[src/rtl/gen_primos_pkg.sv]
// Shared definitions for the prime-sequence generator: FSM encoding,
// counter width and an elaboration-time integer square root.
package gen_primos_pkg;

  localparam int COUNT_W = 4;

  typedef enum logic [1:0] {
    ST_IDLE   = 2'd0,
    ST_SEARCH = 2'd1,
    ST_SHOW   = 2'd2
  } state_t;

  // floor(sqrt(v)) for the small constant ranges used by the divisor loop
  function automatic int isqrt(input int v);
    int r;
    r = 0;
    for (int i = 0; i <= 16; i++) begin
      if (i * i <= v) begin
        r = i;
      end else begin
        r = r;
      end
    end
    return r;
  endfunction

endpackage

[src/rtl/gen_primos_if.sv]
// Request/result bundle between a requester (master) and the prime
// generator (slave).
interface gen_primos_if
  import gen_primos_pkg::*;
#(
  parameter int W = 4
) ();
  logic               next;
  logic               ready;
  logic               valid;
  logic [W-1:0]       prime;
  logic               wrap;
  logic [COUNT_W-1:0] count;

  modport master (output next, input ready, valid, prime, wrap, count);
  modport slave  (input next, output ready, valid, prime, wrap, count);
endinterface

[src/rtl/gen_primos_es_primo.sv]
// Combinational primality test by trial division over 2..floor(sqrt(2^W-1)).
module es_primo
  import gen_primos_pkg::*;
#(
  parameter int W = 4
) (
  input  logic [W-1:0] value_i,
  output logic         is_prime_o
);

  localparam int DMAX = isqrt((32'd1 << W) - 32'd1);

  // Any divisor other than the value itself rules it out; 0 and 1 never qualify
  always_comb begin
    is_prime_o = (value_i >= W'(2));
    for (int d = 2; d <= DMAX; d++) begin
      is_prime_o = is_prime_o &
                   ~((value_i != W'(d)) && ((value_i % W'(d)) == {W{1'b0}}));
    end
  end

endmodule

[src/rtl/gen_primos.sv]
// Prime sequence generator: on each request, searches upward from the last
// emitted prime (mod 2^W) and presents the next prime for one cycle.
module gen_primos
  import gen_primos_pkg::*;
#(
  parameter int W = 4
) (
  input  logic         clk,
  input  logic         rst,
  gen_primos_if.slave  bus
);

  localparam logic [W-1:0]       ONE_W   = {{(W-1){1'b0}}, 1'b1};
  localparam logic [W-1:0]       MAX_W   = {W{1'b1}};
  localparam logic [COUNT_W-1:0] ONE_CNT = {{(COUNT_W-1){1'b0}}, 1'b1};

  state_t             state_q, state_d;
  logic [W-1:0]       cand_q,  cand_d;
  logic [W-1:0]       prime_q, prime_d;
  logic [COUNT_W-1:0] count_q, count_d;
  logic               wrap_q,  wrap_d;
  logic               cand_is_prime_s;

  es_primo #(.W(W)) u_es_primo (
    .value_i    (cand_q),
    .is_prime_o (cand_is_prime_s)
  );

  // State and datapath registers
  always_ff @(posedge clk or posedge rst) begin
    if (rst) begin
      state_q <= ST_IDLE;
      cand_q  <= {W{1'b0}};
      prime_q <= {W{1'b0}};
      count_q <= {COUNT_W{1'b0}};
      wrap_q  <= 1'b0;
    end else begin
      state_q <= state_d;
      cand_q  <= cand_d;
      prime_q <= prime_d;
      count_q <= count_d;
      wrap_q  <= wrap_d;
    end
  end

  // Next-state logic; count advances on entry to SHOW so it is current while valid
  always_comb begin
    state_d = state_q;
    cand_d  = cand_q;
    prime_d = prime_q;
    count_d = count_q;
    wrap_d  = wrap_q;
    case (state_q)
      ST_IDLE: begin
        if (bus.next) begin
          cand_d  = prime_q + ONE_W;
          wrap_d  = (prime_q == MAX_W);
          state_d = ST_SEARCH;
        end else begin
          state_d = ST_IDLE;
        end
      end
      ST_SEARCH: begin
        if (cand_is_prime_s) begin
          prime_d = cand_q;
          count_d = count_q + ONE_CNT;
          state_d = ST_SHOW;
        end else begin
          cand_d  = cand_q + ONE_W;
          wrap_d  = wrap_q | (cand_q == MAX_W);
          state_d = ST_SEARCH;
        end
      end
      ST_SHOW: begin
        state_d = ST_IDLE;
      end
      default: begin
        state_d = ST_IDLE;
      end
    endcase
  end

  assign bus.ready = (state_q == ST_IDLE);
  assign bus.valid = (state_q == ST_SHOW);
  assign bus.prime = prime_q;
  assign bus.wrap  = (state_q == ST_SHOW) & wrap_q;
  assign bus.count = count_q;

endmodule

[src/flat_wrapper.sv]
// flat-port wrapper written by rule: the top's interface ports become plain ports
module gen_primos_flat import gen_primos_pkg::*;
#(
  parameter int W = 4
)
  (clk, rst, bus_next, bus_ready, bus_valid, bus_prime, bus_wrap, bus_count);
  gen_primos_if #(.W(W)) bus_i ();
  input  logic clk;
  input  logic rst;
  input wire logic [$bits(bus_i.next)-1:0] bus_next;
  output wire logic [$bits(bus_i.ready)-1:0] bus_ready;
  output wire logic [$bits(bus_i.valid)-1:0] bus_valid;
  output wire logic [$bits(bus_i.prime)-1:0] bus_prime;
  output wire logic [$bits(bus_i.wrap)-1:0] bus_wrap;
  output wire logic [$bits(bus_i.count)-1:0] bus_count;
  assign bus_i.next = bus_next;
  assign bus_ready = bus_i.ready;
  assign bus_valid = bus_i.valid;
  assign bus_prime = bus_i.prime;
  assign bus_wrap = bus_i.wrap;
  assign bus_count = bus_i.count;
  gen_primos #(.W(W)) u_core (.clk(clk), .rst(rst), .bus(bus_i));
endmodule
[config.mk]
export PLATFORM = asap7
export DESIGN_NAME = gen_primos_flat
export DESIGN_NICKNAME = d
export VERILOG_FILES = /design/src/rtl/gen_primos_pkg.sv /design/src/rtl/gen_primos_if.sv /design/src/rtl/gen_primos_es_primo.sv /design/src/rtl/gen_primos.sv /design/src/flat_wrapper.sv
export SDC_FILE = /design/constraint.sdc
export NUM_CORES = 1
export LEC_CHECK = 0
export BUFFER_PORTS_ARGS = -buffer_cell BUFx2_ASAP7_75t_R
export CAP_MARGIN = 10
export CORE_MARGIN = 0.5
export CORE_UTILIZATION = 38
export CORNER = TC
export CTS_BUF_LIST = BUFx8_ASAP7_75t_R
export CTS_CLUSTER_SIZE = 28
export DETAILED_ROUTE_END_ITERATION = 7
export GPL_TIMING_DRIVEN = 0
export PLACE_DENSITY = 0.68
export SLEW_MARGIN = 20
export SYNTH_ARGS = -nofsm -noshare
export SYNTH_HDL_FRONTEND = slang
export SYNTH_HIERARCHICAL = 1
export SYNTH_MINIMUM_KEEP_SIZE = 0
export SYNTH_SLANG_ARGS = --single-unit
[constraint.sdc]
# times in ps, capacitances in fF
create_clock -name clk -period 505 [get_ports clk]
set_input_delay 25.25 -clock clk [delete_from_list [all_inputs] [get_ports clk]]
set_output_delay 25.25 -clock clk [all_outputs]
set_load 1 [all_outputs]
==> impl_metrics.toml, run 1 <==
[clocking]
cts_tree = "done"
cts_hold_buffers = 0
cts_root_buf = "BUFx8"
cts_setup_buffers = 0
cts_buffer_depth = 2
clock_sinks = 15
cts.reportedPaths.clkPinSlew_ps = 13
ctsResizeCount = 0
htreeDepth = 1
cts_buffers = 3
clock_latency_ps = 43

[setup_path]
slowest_stage = "DFFASRHQNx1"
path_class = "flip-flop to flip-flop"
crit_arrival_ps = 347
crit_family = "buffers and inverters"
path_buf_inv = 4
cp_max_fo = 9
critPathLaunchType = "flip-flop"
crit_chain = "INVx1 > INVx2 > AO21x1 > AOI221x1 > INVx1 > OR3x1 > BUFx6f > OR3x1 > XNOR2x2"
end_kind = "flip-flop"
cp.required_ps = 532
crit_path_max_incr_delay_ps = 75

[routing]
viasPerCell = 5.49
dr.first_iter.drc_count = 8
routed_wl_um = 212
drtAntennaViolNets = 0
wire_per_inst_um = 1.26
drtPass1Iterations = 2
vias = 922
drc_errors = 0

[placed_design]
dp_slack_ps = 187
portBuffers = 13
dp_hpwl_um = 166
postPlaceCellArea_um2 = 16.1
gp_congestion = 0.476

[finish]
syn_to_final_growth_pct = 25.2
antenna_cells = 0
fin_area_um2 = 16.7
layout.nets = 130
drive_gt1_share_pct = 41.3
fin_util_pct = 50.5

[job]
cap_violations = 0

[timing]
setup_violations = 0
hold_viol = 0
tns_ps = 0
holdWs_ps = 9.19
period_minus_slack_ps = 320
max-slew-margin-rel_pct = 61.5
fmax_mhz = 3130
timing.final.crit_share_pct = 63.3
setup_ws_ps = 185
worst_slew_pin_slew_ps = 123
finClkSkew_ps = 1.57
rsz0062_at_grt = "false"
final_max_slew_viol_count = 0

[die]
chipHeight_um = 6.93
fp-row-count = 21
fp.coreArea_um2 = 33.1
die_w_um = 6.93
io-pin-count = 14
initial_utilization_pct = 40.3
fp.dieArea_um2 = 48.0

[synthesis]
synth_seq_area_share_pct = 42.6
synthesis.instances = 95
synth_comb_area_leader = "compound AO/OA/AOI/OAI gates"
yosys.area_share.adder_pct = 0
synth-xor-area-share_pct = 4.92
async_flop_share_pct = 100
synth_top_area_share_pct = 42.6
synth_compound_area_share_pct = 21.7
synth.area.top_cells = "DFFASRHQNx1 (43%), INVx1 (4.9%), AO21x1 (3.9%), OA21x2 (3.8%), XNOR2x2 (3.6%)"
synth.top_cells.by_count = "DFFASRHQNx1 (15), INVx1 (15), AO21x1 (6)"
avgSynthCellArea_um2 = 0.140
synth_ff_type = "DFFASRHQNx1"
syn-cell-area_um2 = 13.3
yosys_warnings = 34
yosys.area_share.simple_pct = 19.6
synth_seq_cells = 15
synth_cell_types = 26
yosysTopAreaCell = "DFFASRHQNx1"

[global_routing]
grt_pass1_vias = 821
grt-ovfl-total = 0
grt_pass1_wl_um = 359
grt_start_max_net_pins = 16
grt_usage_pct = 5.93

[status]
status = "finished, final reports clean"

[power]
cellLeakagePower_nw = 11.2
p_per_area_mw_per_mm2 = 15600
ir_drop_uv = 6420

[min_path]
hold_class = "input port to asynchronous set/reset pin"
## layout by cell type, fill, tap and decap left out
cell type / synthesis / layout
INVx1: 15 / 15
DFFASRHQNx1: 15 / 15
TIEHIx1: 1 / 15
BUFx2: 0 / 13
AO21x1: 6 / 6
OR3x1: 5 / 5
AND2x2: 5 / 5
OR2x2: 5 / 5
OA21x2: 5 / 5
INVx2: 3 / 4
OAI21x1: 4 / 4
AND3x1: 4 / 4
OA211x2: 4 / 4
BUFx8: 0 / 3
BUFx6f: 3 / 3
XNOR2x2: 3 / 3
NOR2x1: 3 / 3
INVx4: 2 / 2
OR4x1: 2 / 2
AO211x2: 2 / 2
NOR2x2: 1 / 1
OR5x2: 1 / 1
XNOR2x1: 1 / 1
NAND2x1: 1 / 1
AOI22x1: 1 / 1
AOI21x1: 1 / 1
OR4x2: 1 / 1
AOI221x1: 1 / 1
## metal layers
layer  vias up  track usage [%]  routed length (µm)  part of all wire, %
M1         356                -                   -                    -
M2         503             13.8                  81                   38
M3          49             11.2                 106                   50
M4          14             1.73                  18                  8.5
M5           0             2.52                   6                  2.8
M6           0                0                   0                    0
M7           -                0                   0                    0
## worst reg2reg max path: stages (launching register included)
cell	delay (ps)
DFFASRHQNx1	75
INVx1	29
INVx2	12
AO21x1	24
AOI221x1	28
INVx1	14
OR3x1	33
BUFx6f	23
OR3x1	35
XNOR2x2	31
## per-stage QoR
step           power (mW)  std cells
2_1_floorplan       0.204        109
3_3_place_gp        0.227        164
3_5_place_dp        0.228        164
4_1_cts             0.261        168
5_1_grt             0.270        168
6_report            0.260        168
## power by group
part | switching, mW | leakage [nW] | internal, mW
clock network | 0.0116 | 0.767 | 0.0206
logic | 0.0721 | 7.77 | 0.0772
registers | 0.0174 | 2.70 | 0.0614
total | 0.101 | 11.2 | 0.159
## cells by family (layout without fill, tap and decap cells)
group,count (synthesis),in the layout
flops,15,15
simple gates,28,28
compound gates,24,24
xor+xnor,4,4
buf+inv,23,40
other cells,1,15
## cell type report
class | count | area (µm²)
Multi-Input combinational cell | 56 | 6.17
Inverter | 20 | 1.01
Clock inverter | 1 | 0.0583
Fill cell | 189 | 16.4
Timing Repair Buffer | 13 | 0.948
Buffer | 3 | 0.437
Sequential cell | 15 | 5.69
Tie cell | 15 | 0.656
Clock buffer | 3 | 0.525
Tap cell | 42 | 1.22
## registers in the layout (all words and copies together), names as in the netlist
signal            count
u_core/bus.count      4
u_core/bus.prime      4
u_core/cand_q         4
u_core/state_q        2
u_core/wrap_q         1
## final timing paths
kind	slack, ps	from	cells after the start	endpoint
setup / recovery	185	u_core/cand_q[0]$_DFFE_PP0P_	9	u_core/bus.count[2]$_DFFE_PP0P_
hold / removal	9	rst	2	u_core/bus.count[3]$_DFFE_PP0P_
setup reg to reg	185	u_core/cand_q[0]$_DFFE_PP0P_	9	u_core/bus.count[2]$_DFFE_PP0P_
hold reg to reg	58	u_core/wrap_q$_DFFE_PP0P_	1	u_core/wrap_q$_DFFE_PP0P_
max in group asynchronous	472	rst	2	u_core/cand_q[2]$_DFFE_PP0P_
min in group clk	19	bus_next	3	u_core/wrap_q$_DFFE_PP0P_
(Power assumes the default switching activity.)
==> run 2: changes to the inputs <==
==> constraint.sdc (replaced) <==
# times in ps, capacitances in fF
create_clock -name clk -period 300 [get_ports clk]
set_input_delay 15 -clock clk [delete_from_list [all_inputs] [get_ports clk]]
set_output_delay 15 -clock clk [all_outputs]
set_load 1 [all_outputs]
==> run 2 against run 1 <==
Net effect: critical path depth fell by 2; sequential cell count did not move; combinational power rose by 81%; wire length rose by 17%; sequential share of layout area fell by 0.95 points; cell area rose by 2.9%; clock power rose by 69%; power rose by 76%; sequential power rose by 69%; die area did not move; via count rose by 3.7%; first-iteration DRC count rose to 3.0 times the previous value; largest cell class unchanged; largest power group unchanged.
==> impl_metrics.toml, run 2 (same netlist as run 1, synthesis figures left out) <==
[status]
status = "finished, final reports clean"

[clocking]
cts_hold_buffers = 0
htreeDepth = 1
cts.reportedPaths.clkPinSlew_ps = 13
cts_tree = "done"
cts_buffer_depth = 2
clock_sinks = 15
cts_root_buf = "BUFx8"
cts_buffers = 3
clock_latency_ps = 44

[global_routing]
grt_usage_pct = 6.76
grt-ovfl-total = 0
grt_start_max_net_pins = 16
grt_pass1_wl_um = 401
grt_pass1_vias = 918

[min_path]
hold_class = "input port to asynchronous set/reset pin"

[timing]
hold_viol = 0
worst_slew_pin_slew_ps = 129
setup_violations = 0
rsz0062_at_grt = "false"
timing.final.crit_share_pct = 97.4
finClkSkew_ps = 1.37
final_max_slew_viol_count = 0
period_minus_slack_ps = 292
max-slew-margin-rel_pct = 59.6
holdWs_ps = 0.0634
fmax_mhz = 3420

[routing]
drtAntennaViolNets = 0
m3WireLength_um = 129
drtPass1Iterations = 2
routed_wl_um = 248
dr.first_iter.drc_count = 24
highest_layer = "M5"
wire_per_inst_um = 1.43
vias = 956
drc_errors = 0
viasPerCell = 5.53
wl_m2_um = 95
m4_length_um = 15

[setup_path]
path_class = "flip-flop to flip-flop"
cp_max_fo = 5
crit_arrival_ps = 331
rrSetupSlack_ps = 8
critPathLaunchType = "flip-flop"
cp.required_ps = 339
end_kind = "flip-flop"

[placed_design]
dp_cells = 164
dp_hpwl_um = 175
postPlaceCellArea_um2 = 16.1
gp_congestion = 0.476
portBuffers = 13

[die]
fp-row-count = 21
die_w_um = 6.93
fp.dieArea_um2 = 48.0
io-pin-count = 14
fp.coreArea_um2 = 33.1
chipHeight_um = 6.93
initial_utilization_pct = 40.3

[finish]
antenna_cells = 0
final_cell_mix = "DFFASRHQNx1 (15), TIEHIx1 (15), INVx1 (14)"
fin_util_pct = 52.0
layout.nets = 135
nFillCells = 177
fin_area_um2 = 17.2
syn_to_final_growth_pct = 28.8
multiInputGateArea_um2 = 6.28
drive_gt1_share_pct = 43.5
fin_cells = 173
seq_area_um2 = 5.69

[power]
p_per_area_mw_per_mm2 = 26600
cellLeakagePower_nw = 11.8
ir_drop_uv = 12200

[job]
cap_violations = 0
==> run 2: changes by cell type in the layout (fill, tap and decap cells not counted), sizes merged <==
cell,change
OAI21,+1
BUF,+4
==> run 2: critical path: stages, from the launching register on <==
cell and delay (ps):
DFFASRHQNx1 71, INVx1 25, AO21x1 25, AOI221x1 29, NOR2x2 21, OAI21x1 26
OR4x2 50, OA211x2 38
==> run 2: layer usage <==
layer	up-vias	track usage [%]
M7	-	0
M6	0	0
M5	0	3.06
M4	11	3.12
M3	47	14.2
M2	529	12.9
M1	369	-
==> run 2: where the power goes <==
group,total (mW),switching (mW),leakage (nW),internal (mW)
Sequential,0.133,0.0297,2.70,0.103
Clock,0.0545,0.0199,0.742,0.0345
Combinational,0.270,0.130,8.33,0.141
Total,0.458,0.179,11.8,0.278
==> run 2: what timing repair did <==
| action | 4_1_cts | 5_1_grt |
|---|---|---|
| hold endpoints to repair | 0 | 0 |
| endpoints found under the setup margin | 3 | 9 |
| pin swaps | 2 | 3 |
| setup buffers | 2 | 3 |
| gates resized for setup | 0 | 1 |
| gates cloned | 0 | 1 |
==> run 2: final timing paths <==
| kind | cells after the start | to | startpoint |
|---|---|---|---|
| min in group clk | 3 | u_core/wrap_q$_DFFE_PP0P_ | bus_next |
| setup reg to reg | 7 | u_core/cand_q[2]$_DFFE_PP0P_ | u_core/cand_q[3]$_DFFE_PP0P_ |
| setup / recovery | 7 | u_core/cand_q[2]$_DFFE_PP0P_ | u_core/cand_q[3]$_DFFE_PP0P_ |
| hold / removal | 2 | u_core/bus.count[3]$_DFFE_PP0P_ | rst |
| hold reg to reg | 1 | u_core/wrap_q$_DFFE_PP0P_ | u_core/wrap_q$_DFFE_PP0P_ |
| max in group asynchronous | 2 | u_core/cand_q[0]$_DFFE_PP0P_ | rst |
==> run 2: area by class of cell <==
class                      instances  share of cell area (%)
tie                               15                    3.82
inverter                          20                    6.02
clock inverter                     1                   0.254
buffer                             2                    1.70
sequential                        15                    33.1
clock buffer                       3                    3.05
multi-input combinational         57                    36.6
tap                               42                    7.12
timing repair buffer              18                    8.40
==> run 2: stage by stage <==
step | TNS (ps) | power (mW) | setup slack (ps)
2_1_floorplan | 0 | 0.344 | 5.35
3_3_place_gp | -5.08 | 0.383 | -2.82
3_5_place_dp | -14.1 | 0.386 | -7.31
4_1_cts | 0 | 0.450 | 0.684
5_1_grt | 0 | 0.474 | 1.94
6_report | 0 | 0.458 | 7.93
==> run 3: changes to the inputs <==
--- a/config.mk
+++ b/config.mk
@@ -13,7 +13,6 @@
 export CTS_BUF_LIST = BUFx8_ASAP7_75t_R
 export CTS_CLUSTER_SIZE = 28
 export DETAILED_ROUTE_END_ITERATION = 7
-export GPL_TIMING_DRIVEN = 0
 export PLACE_DENSITY = 0.68
 export SLEW_MARGIN = 20
 export SYNTH_ARGS = -nofsm -noshare
==> run 3 against run 2 <==
Net effect: largest power group unchanged; the run now ends with hold timing unresolved; critical path depth grew 1; count of clock-buffer cells in the layout is the same; setup slack gained 4.5 ps; combinational power shrank 4%; power shrank 0.92%.
==> impl_metrics.toml, run 3 (same netlist as run 1, synthesis figures left out) <==
[status]
status = "finished, violations left"
failed_checks = "hold timing"

[finish]
syn_to_final_growth_pct = 27.5
drive_gt1_share_pct = 44.3
fin_area_um2 = 17.0
final_cell_mix = "DFFASRHQNx1 (15), TIEHIx1 (15), INVx1 (14)"
multiInputGateArea_um2 = 6.17
antenna_cells = 0
fin_util_pct = 51.5
layout.nets = 135
seq_area_um2 = 5.69
nFillCells = 178

[routing]
drc_errors = 0
routed_wl_um = 243
dr.first_iter.drc_count = 3
vias = 965
viasPerCell = 5.58
wire_per_inst_um = 1.40
drtAntennaViolNets = 0
drtPass1Iterations = 2

[job]
cap_violations = 0

[placed_design]
postPlaceCellArea_um2 = 16.4
portBuffers = 13
gp_congestion = 0.485
dp_hpwl_um = 192

[die]
fp.coreArea_um2 = 33.1
io-pin-count = 14
fp-row-count = 21
die_w_um = 6.93
chipHeight_um = 6.93
initial_utilization_pct = 40.3
fp.dieArea_um2 = 48.0

[setup_path]
path_class = "flip-flop to flip-flop"
cp.required_ps = 328
end_kind = "flip-flop"
crit_start = "u_core/cand_q[0]$_DFFE_PP0P_"
crit_arrival_ps = 315
cp_max_fo = 9
r2r-start = "u_core/cand_q[0]$_DFFE_PP0P_"
critPathLaunchType = "flip-flop"

[clocking]
cts_setup_buffers = 0
cts_hold_buffers = 0
cts_buffers = 3
cts_buffer_depth = 2
cts_tree = "done"
clock_sinks = 15
htreeDepth = 1
ctsResizeCount = 0
clock_latency_ps = 44
cts.reportedPaths.clkPinSlew_ps = 14
cts_root_buf = "BUFx8"

[timing]
worst_slew_pin_slew_ps = 125
rsz0062_at_grt = "false"
fmax_mhz = 3480
final_max_slew_viol_count = 0
holdWs_ps = -1.59
finClkSkew_ps = 1.66
tns_ps = 0
hold_viol = 9
timing.final.crit_share_pct = 95.9
period_minus_slack_ps = 288
setup_violations = 0
max-slew-margin-rel_pct = 60.9

[global_routing]
grt-ovfl-total = 0
grt_start_max_net_pins = 16
grt_pass1_wl_um = 403
grt_pass1_vias = 930
grt_usage_pct = 6.65

[power]
ir_drop_uv = 10500
cellLeakagePower_nw = 11.6
total_power_mw = 0.454
p_per_area_mw_per_mm2 = 26700

[min_path]
hold_class = "input port to asynchronous set/reset pin"
-- run 3: cell count changes in the layout (fill, tap and decap cells not counted), sizes merged --
| cell | previous run | this run |
|---|---|---|
| BUF | 23 | 24 |
| OAI21 | 5 | 4 |
-- run 3: worst max-delay path, stage by stage (launching register included) --
cell and delay, ps:
DFFASRHQNx1 64, INVx2 17, INVx2 10, AO21x1 24, AOI221x1 28, NOR2x2 15
OAI21x1 45, AO211x2 40, OA211x2 25
-- run 3: cell type report --
type / count / area share [%]
Multi-Input combinational cell: 56 / 36.2
Sequential cell: 15 / 33.4
Timing Repair Buffer: 21 / 9.68
Tap cell: 42 / 7.20
Inverter: 20 / 6.00
Tie cell: 15 / 3.86
Clock buffer: 3 / 3.08
Clock inverter: 1 / 0.514
-- run 3: worst paths after layout --
kind	endpoint	slack (ps)	cells after the start
min	u_core/bus.count[3]$_DFFE_PP0P_	-2	2
min reg2reg	u_core/wrap_q$_DFFE_PP0P_	57	1
max in group asynchronous	u_core/cand_q[0]$_DFFE_PP0P_	277	2
min in group clk	u_core/wrap_q$_DFFE_PP0P_	6	3
max reg2reg	u_core/cand_q[2]$_DFFE_PP0P_	12	8
max	u_core/cand_q[2]$_DFFE_PP0P_	12	8
-- run 3: where the power goes --
part	internal (mW)	switching, mW	total [mW]
registers	0.103	0.0329	0.136
logic	0.137	0.122	0.259
clock network	0.0356	0.0225	0.0581
-- run 3: through the flow --
| stage | instances | setup WS (ps) | hold slack [ps] |
|---|---|---|---|
| 5_1_grt | 173 | 3.22 | 2.59 |
| 2_1_floorplan | 109 | 5.35 | 24.5 |
| 3_3_place_gp | 169 | 19.7 | 48.3 |
| 6_report | 173 | 12.4 | -1.59 |
| 3_5_place_dp | 169 | 14.1 | 48.5 |
| 4_1_cts | 173 | 13.7 | 0.245 |
-- run 3: metal layers --
metal	part of all wire [%]	global-route usage [%]	up-vias	routed length [µm]
M5	2.5	2.52	0	6
M6	0	0	0	0
M2	38	14.3	537	93
M3	53	14.0	49	128
M7	0	0	-	0
M1	-	-	367	-
M4	5.8	1.65	12	14
